**src/rtl/uart_tx_sched.sv**
```systemverilog
// Round-robin scheduler sharing one UART transmitter among N_REQ byte producers.
// Baud-code changes are held pending until the transmitter is idle.
module uart_tx_sched #(
  parameter int         N_REQ     = 4,
  parameter int         BUSY_WAIT = 16,
  parameter logic [1:0] RST_BAUD  = 2'b00,
  localparam int        ID_W      = $clog2(N_REQ)
) (
  input  logic               clk,
  input  logic               rst,
  input  logic [N_REQ-1:0]   req_valid_i,
  input  logic [8*N_REQ-1:0] req_data_i,
  output logic [N_REQ-1:0]   req_ready_o,
  output logic [7:0]         tx_data_o,
  output logic               tx_start_o,
  input  logic               tx_busy_i,
  input  logic               cfg_wr_i,
  input  logic [1:0]         cfg_baud_i,
  output logic [1:0]         baud_fix_o,
  output logic [ID_W-1:0]    active_id_o,
  output logic               sched_busy_o,
  output logic               err_timeout_o,
  input  logic               err_clr_i
);

  localparam int               CNT_W    = $clog2(BUSY_WAIT + 1);
  localparam logic [ID_W-1:0]  LAST_RST = ID_W'(N_REQ - 1);
  localparam logic [CNT_W-1:0] CNT_MAX  = CNT_W'(BUSY_WAIT - 1);

  typedef enum logic [1:0] {IDLE, START, WAIT_BUSY, WAIT_DONE} state_t;

  state_t            state_q, state_d;
  logic [N_REQ-1:0]  rdy_q, rdy_d;
  logic [7:0]        data_q, data_d;
  logic              start_q, start_d;
  logic [ID_W-1:0]   id_q, id_d, last_q, last_d;
  logic              busy_q, busy_d;
  logic              err_q, err_d;
  logic              pend_q, pend_d;
  logic [1:0]        pval_q, pval_d, baud_q, baud_d;
  logic [CNT_W-1:0]  cnt_q, cnt_d;

  logic              win_vld, handshake, sel, timeout;
  logic [ID_W-1:0]   win_id, hs_id;
  logic [7:0]        hs_data;

  // Search last+1..N_REQ-1 first, then wrap to 0..last.
  always_comb begin
    win_vld = 1'b0;
    win_id  = '0;
    for (int i = 0; i < N_REQ; i++)
      if (!win_vld && req_valid_i[i] && ID_W'(i) > last_q) begin
        win_vld = 1'b1;
        win_id  = ID_W'(i);
      end
    for (int i = 0; i < N_REQ; i++)
      if (!win_vld && req_valid_i[i] && ID_W'(i) <= last_q) begin
        win_vld = 1'b1;
        win_id  = ID_W'(i);
      end
  end

  always_comb begin
    hs_id   = '0;
    hs_data = '0;
    for (int i = 0; i < N_REQ; i++)
      if (rdy_q[i]) begin
        hs_id   = ID_W'(i);
        hs_data = req_data_i[8*i +: 8];
      end
  end

  assign handshake = (state_q == IDLE) && |(rdy_q & req_valid_i);
  assign timeout   = (state_q == WAIT_BUSY) && !tx_busy_i && (cnt_q == CNT_MAX);

  always_ff @(posedge clk or posedge rst) begin
    if (rst) begin
      state_q <= IDLE;
      rdy_q   <= '0;
      data_q  <= '0;
      start_q <= 1'b0;
      id_q    <= '0;
      last_q  <= LAST_RST;
      busy_q  <= 1'b0;
      err_q   <= 1'b0;
      pend_q  <= 1'b0;
      pval_q  <= '0;
      baud_q  <= RST_BAUD;
      cnt_q   <= '0;
    end else begin
      state_q <= state_d;
      rdy_q   <= rdy_d;
      data_q  <= data_d;
      start_q <= start_d;
      id_q    <= id_d;
      last_q  <= last_d;
      busy_q  <= busy_d;
      err_q   <= err_d;
      pend_q  <= pend_d;
      pval_q  <= pval_d;
      baud_q  <= baud_d;
      cnt_q   <= cnt_d;
    end
  end

  // The grant cycle is spent in IDLE with req_ready high; the byte moves only on the handshake.
  always_comb begin
    state_d = state_q;
    unique case (state_q)
      IDLE:      if (handshake) state_d = START;
      START:     state_d = WAIT_BUSY;
      WAIT_BUSY: if (tx_busy_i) state_d = WAIT_DONE;
                 else if (cnt_q == CNT_MAX) state_d = IDLE;
      WAIT_DONE: if (!tx_busy_i) state_d = IDLE;
      default:   state_d = IDLE;
    endcase
  end

  // Registered outputs are computed from the next state so req_ready needs no input-to-output path.
  always_comb begin
    sel     = (state_d == IDLE) && !tx_busy_i;
    rdy_d   = '0;
    data_d  = data_q;
    id_d    = id_q;
    last_d  = last_q;
    cnt_d   = cnt_q;
    pend_d  = pend_q;
    pval_d  = pval_q;
    baud_d  = baud_q;
    err_d   = err_q;
    start_d = (state_d == START);
    busy_d  = (state_d != IDLE);
    if (handshake) begin
      data_d = hs_data;
      id_d   = hs_id;
      last_d = hs_id;
    end
    if (state_q == START) cnt_d = '0;
    else if (state_q == WAIT_BUSY) cnt_d = cnt_q + 1'b1;
    if (sel && pend_q) begin
      baud_d = pval_q;
      pend_d = 1'b0;
    end else if (sel && win_vld) begin
      for (int i = 0; i < N_REQ; i++) rdy_d[i] = (ID_W'(i) == win_id);
    end
    if (cfg_wr_i) begin
      pend_d = 1'b1;
      pval_d = cfg_baud_i;
    end
    if (err_clr_i) err_d = 1'b0;
    if (timeout)   err_d = 1'b1;
  end

  assign req_ready_o   = rdy_q;
  assign tx_data_o     = data_q;
  assign tx_start_o    = start_q;
  assign active_id_o   = id_q;
  assign sched_busy_o  = busy_q;
  assign err_timeout_o = err_q;
  assign baud_fix_o    = baud_q;

endmodule

```
**config.mk**
```make
export PLATFORM = ihp-sg13g2
export DESIGN_NAME = uart_tx_sched
export DESIGN_NICKNAME = d
export VERILOG_FILES = /design/src/rtl/uart_tx_sched.sv
export SDC_FILE = /design/constraint.sdc
export NUM_CORES = 1
export LEC_CHECK = 0
export ABC_AREA = 1
export ABC_CLOCK_PERIOD_IN_PS = 1000
export BUFFER_PORTS_ARGS = -buffer_cell sg13g2_buf_2
export CAP_MARGIN = 20
export CELL_PAD_IN_SITES_DETAIL_PLACEMENT = 0
export CELL_PAD_IN_SITES_GLOBAL_PLACEMENT = 1
export CORE_MARGIN = 35
export CORE_UTILIZATION = 34
export DETAILED_ROUTE_END_ITERATION = 8
export PLACE_DENSITY = 0.8
export SETUP_SLACK_MARGIN = 0.15
export SLEW_MARGIN = 25
export SYNTH_ARGS = -nofsm -noshare
export SYNTH_HDL_FRONTEND = slang
export SYNTH_SLANG_ARGS = --single-unit
```
**constraint.sdc**
```tcl
create_clock -name clk -period 1 [get_ports clk]
set_clock_uncertainty 0.1 [all_clocks]
set_input_delay 0.05 -clock clk [delete_from_list [all_inputs] [get_ports clk]]
set_output_delay 0.05 -clock clk [all_outputs]
set_load 0.03 [all_outputs]
```
# --- Word level (Yosys, flattened, before mapping) ---
# Cells that the tools add are included.
totals:
  ff_bits: 31
  inputBits: 43
  output_inout_bits: 19
  elab_cells: 95
classes:
  n_addsub: 1
  magnitude_cmp: 6
  n_eq_ne: 8
  mux: 34
  n_bitwise: 1
  n_reduce_logical: 33
op_table:
  columns: ["op", "count"]
  rows:
  - ["2-to-1 mux 8 bit", 4]
  - ["2-to-1 mux 2 bit", 12]
  - ["logical AND 1 bit", 18]
  - ["2-to-1 mux 1 bit", 13]
  - ["2-to-1 mux 5 bit", 2]
  - ["2-to-1 mux 4 bit", 2]
  - ["one-hot mux 2 bit (4 select lines)", 1]
  - ["nonzero test 2 bit", 4]
  - ["zero test 1 bit", 7]
  - ["zero test 2 bit", 3]
  - ["adder 5 x 1 -> 5 bit, second input constant", 1]
  - ["equality test 5 x 4 -> 1 bit, second input constant", 1]
  - ["AND 4 bit", 1]
  - ["equality test 2 x 1 -> 1 bit, second input constant", 2]
  - ["equality test 2 bit, first input constant", 2]
  - ["equality test 2 bit, second input constant", 2]
  - ["> comparator 2 bit, first input constant", 2]
  - ["<= comparator 2 bit, first input constant", 2]
  - ["OR reduction 4 bit", 1]
  - ["equality test 1 x 2 -> 1 bit, first input constant", 1]
  - ["> comparator 1 x 2 -> 1 bit, first input constant", 1]
  - ["<= comparator 1 x 2 -> 1 bit, first input constant", 1]

# --- Longest topological paths before layout ---
# Gate-level depths: netlist (run 1).
logic_depth:
  ltp_word: 29
  depth_mapped: 9
  mapped_depth_nobuf: 9

# --- Least setup slack after synthesis (run 1) ---
# No wires, ideal clock.
synth_path:
  path_kind: "reg2reg"
  from: "reg rdy_q[3], in the netlist req_ready_o[3]"
  to: "reg rdy_q[1], in the netlist req_ready_o[1]"
  setup_ns: 0.123
  arrival_ns: 0.991
  required_ns: 0.777
  slack_ns: -0.215
  stages_incl_launch_ff: 9
  n_path_buf: 1
  period_less_slack_ns: 1.215
  path_cell_list: "dfrbpq_1 -> buf_4 -> nand2_1 -> nand2_1 -> o21ai_1 -> nand3_1 -> nor2_1 -> nand3_1 -> nor2b_1"
synth_via:
  elab_chain_len: 10
  word_cells_on_any_way: 11
  cone_classes: "mux (4); bitwise (1); reduce/logical (6)"
synth_rtl:
  columns: ["element", "line", "source"]
  rows:
  - ["start: declaration", "33", "logic [N_REQ-1:0] rdy_q, rdy_d;"]
  - ["start signal: assignment", "92", "rdy_q <= rdy_d;"]
  - ["AND 4 bit *", "73", "assign handshake = (state_q == IDLE) && |(rdy_q & req_valid_i);"]
  - ["OR reduction 4 bit *", "73", null]
  - ["logical AND 1 bit *", "73", null]
  - ["2-to-1 mux 2 bit *", "110", "IDLE: if (handshake) state_d = START;"]
  - ["one-hot mux 2 bit (4 select lines) *", "109", "unique case (state_q)"]
  - ["zero test 2 bit *", "121", "sel = (state_d == IDLE) && !tx_busy_i;"]
  - ["logical AND 1 bit *", "121", null]
  - ["logical AND 1 bit", "143", "end else if (sel && win_vld) begin"]
  - ["2-to-1 mux 4 bit", "143", null]
  - ["2-to-1 mux 4 bit *", "140", "if (sel && pend_q) begin"]
  - ["named net rdy_d[1]", "33", null]
# Mark *: on every way through the listed nets, which the timed path passes. The rest lies on a longest branch.
# A chain may end at the register's enable or synchronous reset.

# --- Worst setup path after layout (run 1) ---
layout_path:
  from: "reg cnt_q[0]"
  to: "reg baud_q[1], in the netlist baud_fix_o[1]"
layout_via:
  elab_chain_len: 7
layout_rtl:
  columns: ["element", "line", "source"]
  rows:
  - ["start: declaration", "41", "logic [CNT_W-1:0] cnt_q, cnt_d;"]
  - ["start signal: assignment", "102", "cnt_q <= cnt_d;"]
  - ["equality test 5 x 4 -> 1 bit", "113", "else if (cnt_q == CNT_MAX) state_d = IDLE;"]
  - ["2-to-1 mux 2 bit", "113", null]
  - ["2-to-1 mux 2 bit", "112", "WAIT_BUSY: if (tx_busy_i) state_d = WAIT_DONE;"]
  - ["one-hot mux 2 bit (4 select lines)", "109", null]
  - ["zero test 2 bit", "121", null]
  - ["logical AND 1 bit", "121", null]
  - ["logical AND 1 bit", "140", null]
  - ["end signal: assignment", "101", "baud_q <= baud_d;"]
  - ["end: declaration", "40", "logic [1:0] pval_q, pval_d, baud_q, baud_d;"]
# No other way between the ends.

==> flow_summary.yaml, run 1 <==
status:
  status: "finished with violations"
  violations: "setup timing"
synth:
  synth_area_leader_cell: "dfrbpq_1"
  synth-compound-area-share: 0.155
  synth.top_cell.area_share: 0.541
  syn_inst: 186
  avgSynthCellArea_um2: 15.1
  synthesis.area_um2: 2810
  synth_mux_area_frac: 0.0129
  synthXorXnorAreaFrac: 0
  synth_cell_type_count: 18
  ys_seq_area_frac: 0.541
  synth.area.top_cells: "dfrbpq_1 54%, nand2_1 10%, inv_1 4.8%"
  ys_ff_latch: 31
  synth_most_common_cell: "nand2_1"
  synth_comb_area_leader: "simple AND/OR/NAND/NOR gates"
  synthSimpleGateAreaFrac: 0.227
  synthesis.nets: 229
  synth_top_flop_cell: "dfrbpq_1"
  yosysWarnings: 1
  ys_top_cells_by_count: "40 x nand2_1, 31 x dfrbpq_1, 25 x inv_1"
floorplan:
  top_level_ports: 62
  rows: 23
  start_util: 0.356
  taps: 0
  core_um2: 7890
  dieWidth_um: 161
  die_area_um2: 25900
  die_h_um: 161
routing:
  metal3WireLength_mm: 3.60
  dr.first_iter.drc_count: 66
  first_pass_iters: 6
  wl_metal4_um: 239
  via_per_inst: 4.99
  drt-metal2-wl_mm: 4.76
  wl_per_cell_um: 24.6
  drtAntennaViolNets: 0
  num_vias: 1747
  remaining_drc_errors: 0
  drt-total-wl_mm: 8.60
placed_design:
  place_ws_ps: -110
  port_buffers: 61
  gp_congestion: 0.542
  dp_hpwl_mm: 6.23
  dp_cells: 285
grt:
  antenna_found_initial: 0
  grt_pass1_vias: 1721
  grt_start_max_net_pins: 9
  track_usage: 0.0427
  gr-total-overflow: 0
  grt_pass1_wl_mm: 11.8
sta:
  tightest_slew_ps: 215
  fin_ws_ps: -126
  drv_fanout: 0
  slew_headroom: 0.914
  fin_setup_tns_ps: -1350
  grt_setup_unrepaired: "true"
  clock.fmax_mhz: 888
  hold_viol: 0
  finalMaxSlewViolations: 0
  fin_crit_sh: 1.13
  fin_crit_ps: 1130
  setup_violations: 22
critical_path:
  critPathCaptureType: "register"
  cp_common_cell: "nand2_2"
  cp.required_ps: 990
  critPathMaxStageDelay_ps: 190
  critPathLaunchType: "register"
  path_max_fanout: 4
  critical_path.top_delay_family: "simple AND/OR/NAND/NOR gates"
  cp.arrival_ps: 1120
  worstSetupPathType: "reg -> reg"
  cp_slowest_cell: "dfrbpq_2"
  crit_chain: "nand2_2, nor2_2, nand2_2, nand2_2, nand3_1, nor3_2, nand2_1, o21ai_1"
  cp_num_buf_inv: 0
power:
  ir_worst_vdd_mv: 11.3
  p_sw_frac: 0.244
  leakage_uw: 0.232
  comb_power_share: 0.283
  internal_power_uw: 2940
  clockPowerShare: 0.178
  p_seq_frac: 0.539
  powerDensity_nw_per_um2: 801
  switchingPower_uw: 949
clocking:
  clk_pin_slew_ps: 40
  clock-root-buffer: "buf_4"
  cts_tree: "done"
  cts_hold_buf: 23
  numCtsBuffers: 9
  cts_buffer_depth: 2
  clk_latency_ps: 220
  htree_levels: 3
  clock_sinks: 31
min_path:
  min_path_type: "in -> reg"
layout:
  area_delta_synth_final_pct: 73.0
  instances_no_fill: 350
  fin_nets: 389
  finish.utilization: 0.616
  n_antenna_cell: 0
  fillers: 406
  drive_above_1_share: 0.431
job:
  maxCapViolCount: 0
## logic make-up (layout without fill, tap and decap cells)
| kind of cell | count (synthesis) | after routing |
|---|---|---|
| flip-flops | 31 | 31 |
| AND/OR/NAND/NOR | 81 | 81 |
| buffers and inverters | 30 | 194 |
| AO/OA/AOI/OAI | 42 | 42 |
| multiplexers | 2 | 2 |
## repair_timing
action                                  in CTS  in global routing
setup buffers                               14                 13
pin swaps                                   13                 25
endpoints found under the setup margin      27                 30
endpoints found under the hold margin       22                  2
resized for setup                           30                 52
## placed cells by master (no fill, tap or decap), drive strengths merged
master and instances:
a21o 1, a21oi 11, a221oi 6, a22oi 10, buf 145, dfrbpq 31
dlygate4sd3 23, inv 26, mux2 2, nand2 40, nand2b 2, nand3 5
nand4 1, nor2 18, nor2b 11, nor3 4, o21ai 14
## worst min-delay path, delay by kind of cell
| family | cells | cell delay [ps] |
|---|---|---|
| buf+inv | 2 | 140 |
| simple gates | 2 | 110 |
## path summary, 6_finish.rpt
path                                  startpoint                   endpoint  slack, ps  cells after the start
min                                    tx_busy_i       state_q[1]$_DFF_PP0_         20                      4
max in group asynchronous                    rst         pend_q$_DFFE_PP0P_        350                      3
max reg2reg                 cnt_q[0]$_DFFE_PP0P_  baud_fix_o[1]$_DFFE_PP0P_       -130                      8
max                         cnt_q[0]$_DFFE_PP0P_  baud_fix_o[1]$_DFFE_PP0P_       -130                      8
min reg2reg                pval_q[0]$_DFFE_PP0P_  baud_fix_o[0]$_DFFE_PP0P_        190                      2
min in group asynchronous                    rst  err_timeout_o$_DFFE_PP0P_         70                      3
## power groups by stage
| stage | clock (uW) | sequential, uW | combinational [uW] |
|---|---|---|---|
| 3_3_place_gp | 0 | 2090 | 776 |
| 3_5_place_dp | 0 | 2090 | 788 |
| 2_1_floorplan | 0 | 2170 | 351 |
| 5_1_grt | 760 | 2110 | 1200 |
| 4_1_cts | 707 | 2090 | 1000 |
| 6_report | 692 | 2100 | 1100 |
## registers in the layout, summed over array words and instances (netlist names), 2 cells and up
signal and cells:
tx_data_o 8, state_q 2, req_ready_o 4, baud_fix_o 2, cnt_q 5, last_q 2
pval_q 2, active_id_o 2
## metal layers
layer	track usage	share of wire	up-vias
Metal1	-	-	965
Metal2	0.105	0.55	756
Metal3	0.0680	0.42	26
Metal4	0.00169	0.028	0
Metal5	0	0	-
## stage by stage
stage	area [um^2]	hold slack [ps]	total power (uW)
floorplan	2850	30.9	2520
global placement	3720	133	2860
detailed placement	3720	133	2880
CTS	4490	-17.7	3800
global route	4860	-2.21	4070
finish	4860	15.7	3890
## area by class of cell
cell class / instances / area [um^2] / share of cell area
inverter: 25 / 161 / 0.0332
multi-input combinational: 125 / 1280 / 0.264
clock buffer: 14 / 167 / 0.0344
sequential: 31 / 1530 / 0.316
clock inverter: 1 / 5.44 / 0.00112
timing repair buffer: 154 / 1710 / 0.352
No activity file was read; power rests on OpenSTA's default activity.
==> run 2: changes to the inputs <==
--- a/config.mk
+++ b/config.mk
@@ -8,3 +8,3 @@
 export ABC_AREA = 1
-export ABC_CLOCK_PERIOD_IN_PS = 1000
+export ABC_CLOCK_PERIOD_IN_PS = 1200
 export BUFFER_PORTS_ARGS = -buffer_cell sg13g2_buf_2
@@ -14,6 +14,7 @@
 export CORE_MARGIN = 35
-export CORE_UTILIZATION = 34
+export CORE_UTILIZATION = 38
 export DETAILED_ROUTE_END_ITERATION = 8
-export PLACE_DENSITY = 0.8
+export PLACE_DENSITY = 0.85
 export SETUP_SLACK_MARGIN = 0.15
+export SKIP_LAST_GASP = 1
 export SLEW_MARGIN = 25
==> constraint.sdc (replaced) <==
create_clock -name clk -period 1.2 [get_ports clk]
set_clock_uncertainty 0.1 [all_clocks]
set_input_delay 0.06 -clock clk [delete_from_list [all_inputs] [get_ports clk]]
set_output_delay 0.06 -clock clk [all_outputs]
set_load 0.02 [all_outputs]
==> flow_summary.yaml, run 2 (synthesis results as in run 1) <==
placed_design:
  place_ws_ps: -8.89
  port_buffers: 61
  gp_congestion: 0.541
  dp_hpwl_mm: 6.04
grt:
  grt_pass1_wl_mm: 11.6
  grt_start_max_net_pins: 9
  antenna_found_initial: 0
  track_usage: 0.0442
  gr-total-overflow: 0
  grt_pass1_vias: 1728
layout:
  fillers: 378
  n_antenna_cell: 0
  drive_above_1_share: 0.401
  multi_input_area_um2: 1240
  largest_reg_flops: 8
  layout_common_cells: "67 x buf_2, 38 x buf_1, 26 x nand2_1, 24 x dlygate4sd3_1"
  final-seq-area_um2: 1540
  fin_nets: 365
  final_common_cell: "buf_2"
  area_delta_synth_final_pct: 59.6
  finish.utilization: 0.627
sta:
  tightest_slew_ps: 216
  grt_setup_unrepaired: "true"
  drv_fanout: 0
  slew_headroom: 0.914
  fin_ws_ps: 44.2
  fin_crit_ps: 1160
  finalMaxSlewViolations: 0
  hold_viol: 0
  fin_setup_tns_ps: 0
  clock.fmax_mhz: 865
  setup_violations: 0
  fin_crit_sh: 0.963
clocking:
  htree_levels: 3
  numCtsBuffers: 9
  cts_buffer_depth: 2
  clk_pin_slew_ps: 40
  clock_sinks: 31
  clk_latency_ps: 220
  cts_tree: "done"
  clock-root-buffer: "buf_4"
critical_path:
  endpoint: "state_q[1]$_DFF_PP0_"
  critPathLaunchType: "register"
  reg2reg_to: "state_q[1]$_DFF_PP0_"
  path_max_fanout: 2
  startpoint: "cnt_q[0]$_DFFE_PP0P_"
  reg2reg_setup_slack_ps: 40
  cp.arrival_ps: 1160
  cp.required_ps: 1210
  reg2regPathDepth: 12
  r2r_start: "cnt_q[0]$_DFFE_PP0P_"
  worstSetupPathType: "reg -> reg"
  critPathCaptureType: "register"
routing:
  drtAntennaViolNets: 0
  via_per_inst: 5.16
  remaining_drc_errors: 0
  dr.first_iter.drc_count: 135
  wl_metal4_um: 179
  wl_per_cell_um: 25.1
  first_pass_iters: 4
  drt-metal2-wl_mm: 4.59
  num_vias: 1688
  metal3WireLength_mm: 3.45
  drt-total-wl_mm: 8.22
power:
  leakage_uw: 0.200
  ir_worst_vdd_mv: 3.86
  power.total_uw: 3160
  powerDensity_nw_per_um2: 705
job:
  maxCapViolCount: 0
floorplan:
  core_um2: 7150
  rows: 22
  die_h_um: 156
  dieWidth_um: 156
  taps: 0
  start_util: 0.393
  die_area_um2: 24300
  top_level_ports: 62
status:
  status: "complete, no violations"
min_path:
  min_path_type: "in -> reg"
run 2: cell count changes in the layout (fill, tap and decap cells not counted), sizes merged:
cell and change:
dlygate4sd3 +1, buf -24
run 2: through the flow:
stage          hold WS (ps)  std cells  cell area [um^2]
6_report               22.2        327              4480
5_1_grt                28.8        327              4480
4_1_cts                9.87        320              4290
3_5_place_dp            151        263              3500
3_3_place_gp            146        263              3500
2_1_floorplan          41.3        186              2830
run 2: worst min-delay path by stage:
| stage | from | to | slack, ps | cells after the start |
|---|---|---|---|---|
| 6_report | req_data_i[30] | tx_data_o[6]$_DFFE_PP0P_ | 20 | 3 |
| 5_1_grt | req_data_i[30] | tx_data_o[6]$_DFFE_PP0P_ | 30 | 3 |
| 4_1_cts | req_data_i[30] | tx_data_o[6]$_DFFE_PP0P_ | 10 | 3 |
| 3_5_place_dp | err_clr_i | err_timeout_o$_DFFE_PP0P_ | 150 | 3 |
| 3_3_place_gp | err_clr_i | err_timeout_o$_DFFE_PP0P_ | 150 | 3 |
| 2_1_floorplan | tx_busy_i | err_timeout_o$_DFFE_PP0P_ | 40 | 1 |
run 2: worst max-delay path, stage by stage (launching register included):
cell and delay, ps:
dfrbpq_2 190, nand2_2 60, nor2_2 70, nand2_2 60
nand2_2 50, buf_1 70, buf_1 70, buf_1 60
buf_1 70, buf_1 70, buf_1 70, buf_1 70
nand2_1 40
run 2: routing by layer:
layer	track usage	vias up	share of wire
Metal1	-	923	-
Metal2	0.110	737	0.56
Metal3	0.0712	28	0.42
Metal4	0	0	0.022
Metal5	0	-	0
run 2: where the power goes:
group / total, uW / switching [uW] / internal (uW)
clock network: 580 / 248 / 332
registers: 1760 / 79.6 / 1680
logic: 825 / 402 / 422
total: 3160 / 730 / 2430
run 2: repair_timing:
action,4_1_cts,5_1_grt
setup endpoints to repair,22,23
endpoints found under the hold margin,17,0
pin swaps,11,17
setup buffers,17,7
gates resized for setup,24,33
hold buffers,24,0
run 2: area by class of cell:
type / instances / share of cell area
clock inverter: 1 / 0.00121
clock buffer: 15 / 0.0389
multi-input combinational: 125 / 0.276
inverter: 25 / 0.0336
sequential: 31 / 0.343
timing repair buffer: 130 / 0.308
==> run 3: changes to the inputs <==
- ABC_AREA: 1 -> default
- ABC_CLOCK_PERIOD_IN_PS: 1200 -> 1000
- CORE_UTILIZATION: 38 -> 36
- PLACE_DENSITY: 0.85 -> default
- PLACE_DENSITY_LB_ADDON: default -> 0.1
- clock period: 1.2 -> 1 ns (I/O delays scaled with it)
==> flow_summary.yaml, run 3 <==
floorplan:
  taps: 0
  top_level_ports: 62
  rows: 23
  core_um2: 7930
  dieWidth_um: 161
  die_h_um: 161
  start_util: 0.379
  die_area_um2: 26100
power:
  ir_worst_vdd_mv: 7.28
  leakage_uw: 0.231
  clockPowerShare: 0.178
  powerDensity_nw_per_um2: 804
  p_seq_frac: 0.535
  comb_power_share: 0.286
  internal_power_uw: 3000
  p_sw_frac: 0.244
  switchingPower_uw: 969
grt:
  gr-total-overflow: 0
  track_usage: 0.0451
  antenna_found_initial: 0
  grt_start_max_net_pins: 9
  grt_pass1_vias: 1826
  grt_pass1_wl_mm: 13.0
synth:
  synth_most_common_cell: "dfrbpq_1"
  ys_ff_latch: 31
  syn_inst: 181
  synthesis.area_um2: 3010
  synth_top_flop_cell: "dfrbpq_1"
  synthesis.nets: 224
  ys_top_cells_by_count: "31 x dfrbpq_1, 20 x nand2_1, 19 x o21ai_1"
  yosysWarnings: 1
  synth.area.top_cells: "dfrbpq_1 50%, o21ai_1 5.7%, nand3b_1 5.1%"
  synth_cell_type_count: 23
  synth_area_leader_cell: "dfrbpq_1"
  ys_seq_area_frac: 0.505
  avgSynthCellArea_um2: 16.6
  synth.top_cell.area_share: 0.505
critical_path:
  worstSetupPathType: "reg -> reg"
  cp_slowest_cell: "dfrbpq_1"
  path_max_fanout: 3
  cp.required_ps: 1000
  startpoint: "cnt_q[3]$_DFFE_PP0P_"
  r2r_start: "cnt_q[3]$_DFFE_PP0P_"
  critPathMaxStageDelay_ps: 180
  reg2reg_to: "req_ready_o[2]$_DFF_PP0_"
  reg2regPathDepth: 6
  reg2reg_setup_slack_ps: -110
  endpoint: "req_ready_o[2]$_DFF_PP0_"
  critPathLaunchType: "register"
  critPathCaptureType: "register"
  crit_chain: "and4_1, a221oi_1, buf_2, nand3b_1, buf_1, nor2_1"
  cp.arrival_ps: 1110
clocking:
  clk_pin_slew_ps: 40
  clk_latency_ps: 220
  cts_tree: "done"
  cts_buffer_depth: 2
  numCtsBuffers: 9
  clock-root-buffer: "buf_4"
  htree_levels: 3
  clock_sinks: 31
sta:
  finalMaxSlewViolations: 0
  fin_ws_ps: -112
  clock.fmax_mhz: 899
  hold_viol: 0
  fin_crit_ps: 1110
  fin_crit_sh: 1.11
  grt_setup_unrepaired: "true"
  holdWs_ps: 15.5
  setup_violations: 19
  drv_fanout: 0
  tightest_slew_ps: 221
  slew_headroom: 0.912
status:
  status: "finished with violations"
  violations: "setup timing"
layout:
  fin_area_um2: 4930
  fin_nets: 367
  n_antenna_cell: 0
  final_common_cell: "buf_2"
  drive_above_1_share: 0.381
  finish.utilization: 0.622
  area_delta_synth_final_pct: 63.9
  layout_common_cells: "69 x buf_2, 35 x buf_1, 23 x dfrbpq_1, 20 x nand2_1, 20 x dlygate4sd3_1"
  largest_reg_flops: 8
routing:
  wl_metal4_um: 198
  drtAntennaViolNets: 0
  remaining_drc_errors: 0
  drt-total-wl_mm: 8.96
  num_vias: 1855
  metal3WireLength_mm: 3.57
  first_pass_iters: 4
  wl_per_cell_um: 27.3
  via_per_inst: 5.66
  dr.first_iter.drc_count: 138
  drt-metal2-wl_mm: 5.19
placed_design:
  dp_hpwl_mm: 6.88
  postPlaceCellArea_um2: 3840
  port_buffers: 61
  gp_congestion: 0.547
job:
  maxCapViolCount: 0
min_path:
  min_path_type: "in -> reg"
[run 3: cell count changes in the layout (fill, tap and decap cells not counted), moves of 4 or more]
cell / delta
o21ai_1: +5
buf_16: +4
a21oi_1: +5
nor2_1: -5
nor2_2: -5
nand2_2: -14
a22oi_1: -8
nand2_1: -6
inv_1: -11
dlygate4sd3_1: -4
buf_8: +11
nor3_1: +4
inv_2: -4
nand3b_1: +12
[run 3: how the worst min path moves through the flow]
stage	from	endpoint	depth (start not counted)	slack, ps
finish	req_data_i[29]	tx_data_o[5]$_DFFE_PP0P_	3	20
global route	req_data_i[29]	tx_data_o[5]$_DFFE_PP0P_	3	3
CTS	req_data_i[29]	tx_data_o[5]$_DFFE_PP0P_	3	5
detailed placement	err_clr_i	err_timeout_o$_DFFE_PP0P_	2	90
global placement	err_clr_i	err_timeout_o$_DFFE_PP0P_	2	90
floorplan	err_clr_i	err_timeout_o$_DFFE_PP0P_	1	20
[run 3: metal layers]
layer / share of wire / global-route usage
Metal5: 0 / 0
Metal4: 0.022 / 0
Metal3: 0.40 / 0.0691
Metal2: 0.58 / 0.116
[run 3: area by class of cell]
| class | instances | area [um^2] |
|---|---|---|
| Inverter | 11 | 72.6 |
| Clock inverter | 1 | 5.44 |
| Timing Repair Buffer | 142 | 1770 |
| Sequential cell | 31 | 1530 |
| Fill cell | 414 | 3000 |
| Multi-Input combinational cell | 129 | 1380 |
| Clock buffer | 14 | 167 |
[run 3: metrics by stage]
stage / worst slack, ps / power (uW) / instances / setup TNS [ps]
2_1_floorplan: -102 / 2670 / 181 / -268
3_3_place_gp: -75.3 / 2940 / 278 / -532
3_5_place_dp: -128 / 2980 / 278 / -994
4_1_cts: -102 / 3870 / 324 / -966
5_1_grt: -160 / 4150 / 328 / -1830
6_report: -112 / 3960 / 328 / -1020
[run 3: cell families (layout without fill, tap and decap cells)]
| group | Yosys count | in the layout | share of synthesized area |
|---|---|---|---|
| muxes | 5 | 5 | 0.0302 |
| DFF | 31 | 31 | 0.505 |
| AOI/OAI and AO/OA | 50 | 50 | 0.173 |
| buffers and inverters | 21 | 168 | 0.0549 |
| and+or+nand+nor | 74 | 74 | 0.237 |
[run 3: repair_timing]
action | CTS | global route
endpoints found under the hold margin | 14 | 0
gates resized for setup | 38 | 27
endpoints found under the setup margin | 29 | 30
setup buffers | 11 | 4
hold buffers | 20 | 0
pin swaps | 14 | 16
[run 3: worst max-delay path: cells and delay by family (launching register included)]
kind	cells	cell delay, ps
DFF	1	180
and+or+nand+nor	3	390
AOI/OAI and AO/OA	1	100
buffers and inverters	2	210
[run 3: power by group through the flow]
stage	sequential, uW	combinational [uW]	clock [uW]
6_report	2120	1140	708
5_1_grt	2140	1230	781
4_1_cts	2120	1030	719
3_5_place_dp	2130	849	0
3_3_place_gp	2120	818	0
2_1_floorplan	2190	477	0
